### src/rtl/arb_pkg.sv
// arb_pkg: definitions shared by the write-side and read-side channel arbiters.
//   NUM_CH      : number of arbitrated channels (4)
//   CH_W        : width of a channel index
//   arb_state_t : one-hot IDLE / GRANT / BUSY state encoding
//   ch_onehot() : channel index -> one-hot channel vector
package arb_pkg;

  localparam int NUM_CH = 4;
  localparam int CH_W   = 2;

  typedef enum logic [2:0] {
    ST_IDLE  = 3'b001,
    ST_GRANT = 3'b010,
    ST_BUSY  = 3'b100
  } arb_state_t;

  function automatic logic [NUM_CH-1:0] ch_onehot(input logic [CH_W-1:0] idx);
    ch_onehot      = '0;
    ch_onehot[idx] = 1'b1;
  endfunction

endpackage

### src/rtl/wr_rr_pick.sv
// wr_rr_pick: combinational rotating-priority picker.
// Searches req starting at channel ptr, then ptr+1, ... (mod NUM_CH) and
// returns the first requesting channel.
// Ports:
//   req   [NUM_CH-1:0] in  : request vector
//   ptr   [CH_W-1:0]   in  : highest-priority channel this round
//   valid              out : at least one request present
//   idx   [CH_W-1:0]   out : selected channel (0 when valid is low)
module wr_rr_pick
  import arb_pkg::*;
(
  input  logic [NUM_CH-1:0] req,
  input  logic [CH_W-1:0]   ptr,
  output logic              valid,
  output logic [CH_W-1:0]   idx
);

  logic [CH_W-1:0] cand;

  // Walk the offsets from farthest to nearest so the channel closest to
  // ptr overwrites any earlier hit and wins.
  always_comb begin
    valid = 1'b0;
    idx   = '0;
    cand  = '0;
    for (int k = NUM_CH - 1; k >= 0; k--) begin
      cand = ptr + CH_W'(k);
      if (req[cand]) begin
        valid = 1'b1;
        idx   = cand;
      end
    end
  end

endmodule

### src/rtl/multichannel_wr_arbiter.sv
// multichannel_wr_arbiter: 4-channel rotating-priority arbiter in front of a
// single AXI write master. A granted channel's address/length are latched
// and held until the burst completes.
// Optional feature: define WR_TIMEOUT_EN to add a BUSY watchdog of
// TIMEOUT_CYC cycles that releases a stuck grant and pulses wr_timeout.
// Ports:
//   clk, rst_n                    : clock, synchronous active-low reset
//   wr_req[3:0]                   : per-channel level requests
//   wr_addr0..3 / wr_len0..3      : per-channel burst address / length
//   wr_grant[3:0]                 : one-hot grant (GRANT and BUSY states)
//   wr_done                       : burst-complete pulse from the AXI master
//   axi_wr_start                  : one-cycle burst start pulse
//   axi_wr_addr / axi_wr_len      : latched burst parameters
//   wr_timeout                    : watchdog expiry pulse (0 without feature)
module multichannel_wr_arbiter
  import arb_pkg::*;
#(
  parameter int ADDR_W      = 30,
  parameter int LEN_W       = 8,
  parameter int TIMEOUT_CYC = 4096
) (
  input  logic              clk,
  input  logic              rst_n,
  input  logic [3:0]        wr_req,
  input  logic [ADDR_W-1:0] wr_addr0,
  input  logic [ADDR_W-1:0] wr_addr1,
  input  logic [ADDR_W-1:0] wr_addr2,
  input  logic [ADDR_W-1:0] wr_addr3,
  input  logic [LEN_W-1:0]  wr_len0,
  input  logic [LEN_W-1:0]  wr_len1,
  input  logic [LEN_W-1:0]  wr_len2,
  input  logic [LEN_W-1:0]  wr_len3,
  output logic [3:0]        wr_grant,
  input  logic              wr_done,
  output logic              axi_wr_start,
  output logic [ADDR_W-1:0] axi_wr_addr,
  output logic [LEN_W-1:0]  axi_wr_len,
  output logic              wr_timeout
);

  // Reject watchdog limits the counter compare cannot represent.
  if (TIMEOUT_CYC < 2) begin : g_bad_timeout_cfg
    $error("multichannel_wr_arbiter: TIMEOUT_CYC must be >= 2");
  end

  arb_state_t       state_q, state_d;
  logic [CH_W-1:0]  sel_q, sel_d;
  logic [CH_W-1:0]  ptr_q, ptr_d;
  logic [ADDR_W-1:0] addr_q, addr_d;
  logic [LEN_W-1:0] len_q, len_d;

  logic [ADDR_W-1:0] addr_arr [NUM_CH];
  logic [LEN_W-1:0]  len_arr  [NUM_CH];

  assign addr_arr[0] = wr_addr0;
  assign addr_arr[1] = wr_addr1;
  assign addr_arr[2] = wr_addr2;
  assign addr_arr[3] = wr_addr3;
  assign len_arr[0]  = wr_len0;
  assign len_arr[1]  = wr_len1;
  assign len_arr[2]  = wr_len2;
  assign len_arr[3]  = wr_len3;

  logic            pick_valid;
  logic [CH_W-1:0] pick_idx;

  wr_rr_pick u_pick (
    .req   (wr_req),
    .ptr   (ptr_q),
    .valid (pick_valid),
    .idx   (pick_idx)
  );

`ifdef WR_TIMEOUT_EN
  localparam int CNT_W = $clog2(TIMEOUT_CYC + 1);
  logic [CNT_W-1:0] cnt_q, cnt_d;
  logic             expire;

  // cnt_q holds (BUSY cycle number - 1), so expiry lands on BUSY cycle
  // TIMEOUT_CYC itself.
  assign expire = (state_q == ST_BUSY) && (cnt_q == CNT_W'(TIMEOUT_CYC - 1));
`endif

  always_comb begin
    state_d = state_q;
    sel_d   = sel_q;
    ptr_d   = ptr_q;
    addr_d  = addr_q;
    len_d   = len_q;
    case (state_q)
      ST_IDLE: begin
        if (pick_valid) begin
          state_d = ST_GRANT;
          sel_d   = pick_idx;
          addr_d  = addr_arr[pick_idx];
          len_d   = len_arr[pick_idx];
        end
      end
      ST_GRANT: state_d = ST_BUSY;
      ST_BUSY: begin
        // wr_done is checked first so it beats a same-cycle expiry.
        if (wr_done) begin
          state_d = ST_IDLE;
          ptr_d   = sel_q + CH_W'(1);
        end
`ifdef WR_TIMEOUT_EN
        else if (expire) begin
          state_d = ST_IDLE;
          ptr_d   = sel_q + CH_W'(1);
        end
`endif
      end
      default: state_d = ST_IDLE;
    endcase
  end

`ifdef WR_TIMEOUT_EN
  always_comb begin
    cnt_d = '0;
    if (state_q == ST_BUSY && state_d == ST_BUSY) begin
      cnt_d = cnt_q + CNT_W'(1);
    end
  end

  always_ff @(posedge clk) begin
    if (!rst_n) cnt_q <= '0;
    else        cnt_q <= cnt_d;
  end

  assign wr_timeout = expire && !wr_done;
`else
  assign wr_timeout = 1'b0;
`endif

  always_ff @(posedge clk) begin
    if (!rst_n) begin
      state_q <= ST_IDLE;
      sel_q   <= '0;
      ptr_q   <= '0;
      addr_q  <= '0;
      len_q   <= '0;
    end else begin
      state_q <= state_d;
      sel_q   <= sel_d;
      ptr_q   <= ptr_d;
      addr_q  <= addr_d;
      len_q   <= len_d;
    end
  end

  assign wr_grant     = (state_q == ST_GRANT || state_q == ST_BUSY) ? ch_onehot(sel_q) : '0;
  assign axi_wr_start = (state_q == ST_GRANT);
  assign axi_wr_addr  = addr_q;
  assign axi_wr_len   = len_q;

endmodule
### config.mk
export PLATFORM = ihp-sg13g2
export DESIGN_NAME = multichannel_wr_arbiter
export DESIGN_NICKNAME = d
export VERILOG_FILES = /design/src/rtl/arb_pkg.sv /design/src/rtl/wr_rr_pick.sv /design/src/rtl/multichannel_wr_arbiter.sv
export SDC_FILE = /design/constraint.sdc
export NUM_CORES = 1
export LEC_CHECK = 0
export ABC_AREA = 1
export BUFFER_PORTS_ARGS = -buffer_cell sg13g2_buf_2
export CAP_MARGIN = 15
export CORE_MARGIN = 17
export CORE_UTILIZATION = 50
export DETAILED_ROUTE_END_ITERATION = 8
export PLACE_DENSITY = 0.95
export SETUP_SLACK_MARGIN = 0.5
export SLEW_MARGIN = 20
export SYNTH_ARGS = -nofsm -noshare
export SYNTH_HDL_FRONTEND = slang
export SYNTH_SLANG_ARGS = --single-unit
export TNS_END_PERCENT = 30
### constraint.sdc
create_clock -name clk -period 3 [get_ports clk]
set_input_delay 0.6 -clock clk [delete_from_list [all_inputs] [get_ports clk]]
set_output_delay 0.6 -clock clk [all_outputs]
set_load 0.02 [all_outputs]
# ---- Word level (Yosys, flattened, before mapping)
# Index checks and enable logic that the tools add are counted.
dict set report classes {
  n_reduce_logical 5
  n_addsub 4
  magnitude_cmp 7
  eq_ne 5
  n_mux 28
  n_bitwise 1
}
# operator n
set op_table {}
lappend op_table {{$bmux W30 S2} 1}
lappend op_table {{$mux W30} 2}
lappend op_table {{$bmux W8 S2} 1}
lappend op_table {{$mux W8} 2}
lappend op_table {{$lt A2 B3 Y1 const B} 5}
lappend op_table {{$mux W1} 9}
lappend op_table {{$pmux W3 S3} 1}
lappend op_table {{$bmux W1 S2} 4}
lappend op_table {{$mux W2} 4}
lappend op_table {{$mux W3} 2}
lappend op_table {{$reduce_and A2 Y1} 3}
lappend op_table {{$add A2 B1 Y2 const B} 2}
lappend op_table {{$add A2 B2 Y2 const B} 2}
lappend op_table {{$mux W4} 1}
lappend op_table {{$ne A2 B2 Y1 const B} 2}
lappend op_table {{$eq A3 B1 Y1 const B} 1}
lappend op_table {{$eq A3 B2 Y1 const B} 1}
lappend op_table {{$eq A3 B3 Y1 const B} 1}
lappend op_table {{$ge A3 B3 Y1 const B} 1}
lappend op_table {{$not A2 Y3} 1}
lappend op_table {{$demux W1 S2} 1}
lappend op_table {{$ge A2 B1 Y1 const B} 1}
lappend op_table {{$logic_and A1 B1 Y1} 1}
lappend op_table {{$logic_or A1 B1 Y1} 1}
dict set report word_totals {
  output_inout_bits 44
  ff_bits 45
  input_bits 159
}

# ---- Longest topological paths before layout
dict set report depth {
  ltp_word 11
  depth_mapped 17
  mapped_depth_nobuf 14
}

# ---- By module
# Synthesis repeated with hierarchy kept, for this count alone.
dict set report hier_totals {
  hier_cells 742
  area_unflattened_um2 7916.2
}
# module instances cells_each seq_area_each_um2 area_each_um2
set modules_own_cells {}
lappend modules_own_cells {multichannel_wr_arbiter 1 704 2204.5 7515.2}
lappend modules_own_cells {wr_rr_pick 1 38 0.0 401.0}

# ---- Worst setup path before layout
# Ideal clock, no wire load.
dict set report synth_path {
  path_type {input -> register}
  from {in wr_req[2]}
  to {reg addr_q[2] (netlist: axi_wr_addr[2])}
  setup_slack_ps 1387
  stages 15
  path_buffers 4
  arrival_ps 1486
  path_cell_list {nand2_1 > nand2_2 > nand2_1 > nand2_1 > nand2_1 > nand3_1 > buf_4 > nand2_2 > buf_8 > buf_8 > buf_8 > nand2_1 > nand3_1 > nand2_1 > a21oi_1}
}
dict set report synth_via {
  elab_chain_cells 10
  elab_cells_between_ends 21
  classes_between {mux: 19; bitwise: 1; reduce/logical: 1}
}
# element line
set synth_lines {}
lappend synth_lines {{start, declared} multichannel_wr_arbiter.sv:24} ;# input logic [3:0] wr_req,
lappend synth_lines {{$bmux W1 S2} wr_rr_pick.sv:28} ;# if (req[cand]) begin
lappend synth_lines {{$mux W1 (implied by the code)} wr_rr_pick.sv:28}
lappend synth_lines {{$mux W2 (4 in a row)} wr_rr_pick.sv:28}
lappend synth_lines {{$not A2 Y3 (implied by the code)} multichannel_wr_arbiter.sv:95} ;# addr_d = addr_arr[pick_idx];
lappend synth_lines {{$bmux W30 S2} multichannel_wr_arbiter.sv:95}
lappend synth_lines {{$mux W30 (implied by the code) (2 in a row)} multichannel_wr_arbiter.sv:95}
lappend synth_lines {{end signal, assigned} multichannel_wr_arbiter.sv:146} ;# addr_q <= addr_d;
lappend synth_lines {{end, declared} multichannel_wr_arbiter.sv:49} ;# logic [ADDR_W-1:0] addr_q, addr_d;
# Several ways; a longest one is shown, not always the timed one. The select of a mux whose other input is x is not followed.
# A chain may end at the register's enable or synchronous reset.

# ---- Final worst setup path
dict set report layout_path {
  from {in wr_req[2]}
  to {reg addr_q[22] (netlist: axi_wr_addr[22])}
}
# Same word-level chain as after synthesis.

==> impl_results.md <==
* Initial antenna violation count at 0
* Delay-heaviest family, CP: simple AND/OR/NAND/NOR gates
* Power, Total at 1.90 mW
* Worst slew margin at 88.4%
* Commonest non-fill, non-tap cell in the layout: buf_2
* Max-slew violation count at 0
* Vias at 4218
* TritonCTS buffer count at 9
* NetSw at 0.542 mW
* Critical Path, Cell by Cell: buf_2 > nand2_1 > nand2_2 > nand2_1 > nand2_1 > nand2_1 > nand3_1 > buf_1 > buf_1 > buf_1 > buf_1 > nand3_1 > nand3_1 > nand2_1 > nor2b_1 > nor2_1
* Total GRT Usage at 11.0%
* Yosys top cell by area: dfrbpq_1
* Slew @ Worst Pin at 292 ps
* Hold buffers post-CTS at 0
* Hold crit path type: flip-flop to flip-flop
* Crit path max-delay cell type: buf_1
* P_leak at 287 nW
* Filler cells at 641
* Core area at 12400 µm²
* Most frequent cells in the layout: buf_2 (201), nand2_1 (124), nand3_1 (119)
* Fin crit share at 68.9%
* Starting DRT DRC Count at 241
* Placed Instances at 776
* Status: complete, no violations
* Max cap viols at 0
* CP max stage delay at 190 ps
* CP Launch Type: input port
* Fin Clk Skew at 4.82 ps
* Post-CTS Resized at 0
* Worst-case clock buffer depth at 2
* Number of global-route vias before repair at 4257
* N_diodes at 0
* Layout Utilization at 69.3%
* Multi-input gate area at 3530 µm²
* CTS tree: built
* Unrepaired setup endpoints after global routing: no
* Reg area at 2200 µm²
* Synth Warn # at 1
* Routed wl Metal4 at 769 µm
* PD cells at 221 nW/µm²
* Int Power at 1.36 mW
* CP Max Fanout at 8
* Largest net degree at the start of global routing at 9
* Clock Sinks at 45
* Synthesis-to-finish area growth at 33.4%
* Clock transition at path regs at 40 ps
* Die Y at 148 µm
* Port-buffer cells at 201
* Share of cells above drive strength 1 at 28.3%
* Tap cells at 0
* Worst Path Buf+Inv at 5
* Setup CP Type: input port to flip-flop
* Vias per inst at 5.35
* Seq/Total Area, Yosys at 34.2%
* Most frequent CP cell: nand2_1
* Post-synthesis cell count at 516
* Wire per inst at 23.0 µm
* Nets at 946
* Antenna Nets Post-Route at 0
* Fmax at 484 MHz
* Final WL at 18100 µm
* Final setup vio count at 0
* Cell Area, Synth at 6450 µm²
* DPL Wire Length at 15500 µm
* Shortest period the worst path allows at 2070 ps
* Net Sw Frac at 28.5%
* Final RePlAce weighted congestion at 0.604
* Hold Fails Final Rpt at 0
* Final worst slack at 934 ps
* Worst setup EP type: flip-flop
* Peak supply drop at 3.63 mV
* TNS Setup at 0 ps
* Critical Path AT at 2170 ps
* DIE AREA at 21800 µm²
* Die width at 148 µm
* Reg power frac at 54.0%
* Setup WS pre-CTS at 731 ps
* DR pass1 iterations at 5
* Initial core utilization at 51.9%
* Clock power share at 12.9%
* Layout Cells excl Fill at 788
* Clock Latency Late Sink at 230 ps
* Drc violations at 0
* Synth top area share at 34.2%
* GRT overflow at 0
* Synth area leaders: dfrbpq_1 (34%), nand3_1 (17%), nand2_1 (14%)
* DR WL Metal3 at 7190 µm
* Combinational Power Share at 33.1%
* First-pass GRT wire length at 27500 µm
* Count of boundary I/O pins at 203
* Post-synth cell types at 26
* Worst Path Required at 3110 ps
* Max-fanout violation count at 0
* FP Rows at 29
* Metal2 layer wirelength in the final routing at 10200 µm
* Postcts setup bufs at 0
* CTS root buf: buf_4
* Synthesized flop and latch total at 45
* H-Tree Depth at 3
* Mean Syn Cell Area at 12.5 µm²
-- flip-flops by register name, indices dropped and copies added (netlist names) --
register	cells
sel_q	2
axi_wr_addr	30
state_q	3
axi_wr_len	8
ptr_q	2
-- synthesized netlist by cell type --
| cell type | n |
|---|---|
| nand2_1 | 124 |
| nand3_1 | 119 |
| dfrbpq_1 | 45 |
| nand2b_1 | 26 |
| nor2_1 | 23 |
| inv_1 | 22 |
| o21ai_1 | 21 |
| a21oi_1 | 19 |
| buf_1 | 18 |
| buf_8 | 12 |
| nand3b_1 | 12 |
| nor2b_1 | 12 |
| a21o_1 | 11 |
| and3_1 | 11 |
| nor3_1 | 10 |
| buf_2 | 7 |
| buf_4 | 5 |
| nor2_2 | 5 |
| nand2_2 | 4 |
| inv_2 | 3 |
| xor2_1 | 2 |
| inv_4 | 1 |
| or2_1 | 1 |
| tiehi | 1 |
| tielo | 1 |
| xnor2_1 | 1 |
-- metal layers --
metal,global-route usage (%),part of all wire [%],vias to the layer above
Metal1,-,-,2230
Metal2,29.7,56,1837
Metal5,0,0,-
Metal3,15.6,40,151
Metal4,0.379,4.2,0
-- cell type report --
type / instances / area share, %
clock inverter: 3 / 0.190
tie: 46 / 3.88
timing repair buffer: 258 / 26.0
multi-input combinational: 401 / 41.0
sequential: 45 / 25.6
inverter: 26 / 1.77
clock buffer: 9 / 1.52
-- worst paths after layout --
check	from	endpoint	slack (ps)	depth (start not counted)
worst max-delay path	wr_req[2]	axi_wr_addr[22]	930	16
worst min-delay path	axi_wr_addr[25]	axi_wr_addr[25]	350	2
worst max register to register	ptr_q[0]	axi_wr_addr[22]	960	16
worst min register to register	axi_wr_addr[25]	axi_wr_addr[25]	350	2
-- kinds of logic (layout without fill, tap and decap cells) --
group | count (synthesis) | count (layout) | synth area share [%]
simple gates | 347 | 347 | 46.2
buf+inv | 68 | 296 | 10.9
compound gates | 51 | 51 | 7.79
flops | 45 | 45 | 34.2
xor+xnor | 3 | 3 | 0.675
other cells | 2 | 46 | 0.225
-- power groups by stage --
stage / combinational, mW / sequential [mW] / clock (mW)
after global placement: 0.605 / 1.03 / 0
after detailed placement: 0.624 / 1.04 / 0
after floorplan: 0.350 / 1.09 / 0
after global routing: 0.694 / 1.04 / 0.276
final: 0.629 / 1.03 / 0.246
after CTS: 0.627 / 1.03 / 0.253
-- worst min-delay path, stage by stage (launching register included) --
cell,delay [ps]
dfrbpq_1,190
o21ai_1,100
a21oi_1,30
-- per-stage QoR --
step	hold slack [ps]	instance area, µm²
5_1_grt	365	8600
4_1_cts	349	8600
3_5_place_dp	329	8460
6_report	349	8600
2_1_floorplan	323	6770
3_3_place_gp	321	8460
Power figures use the tool's default switching activity.
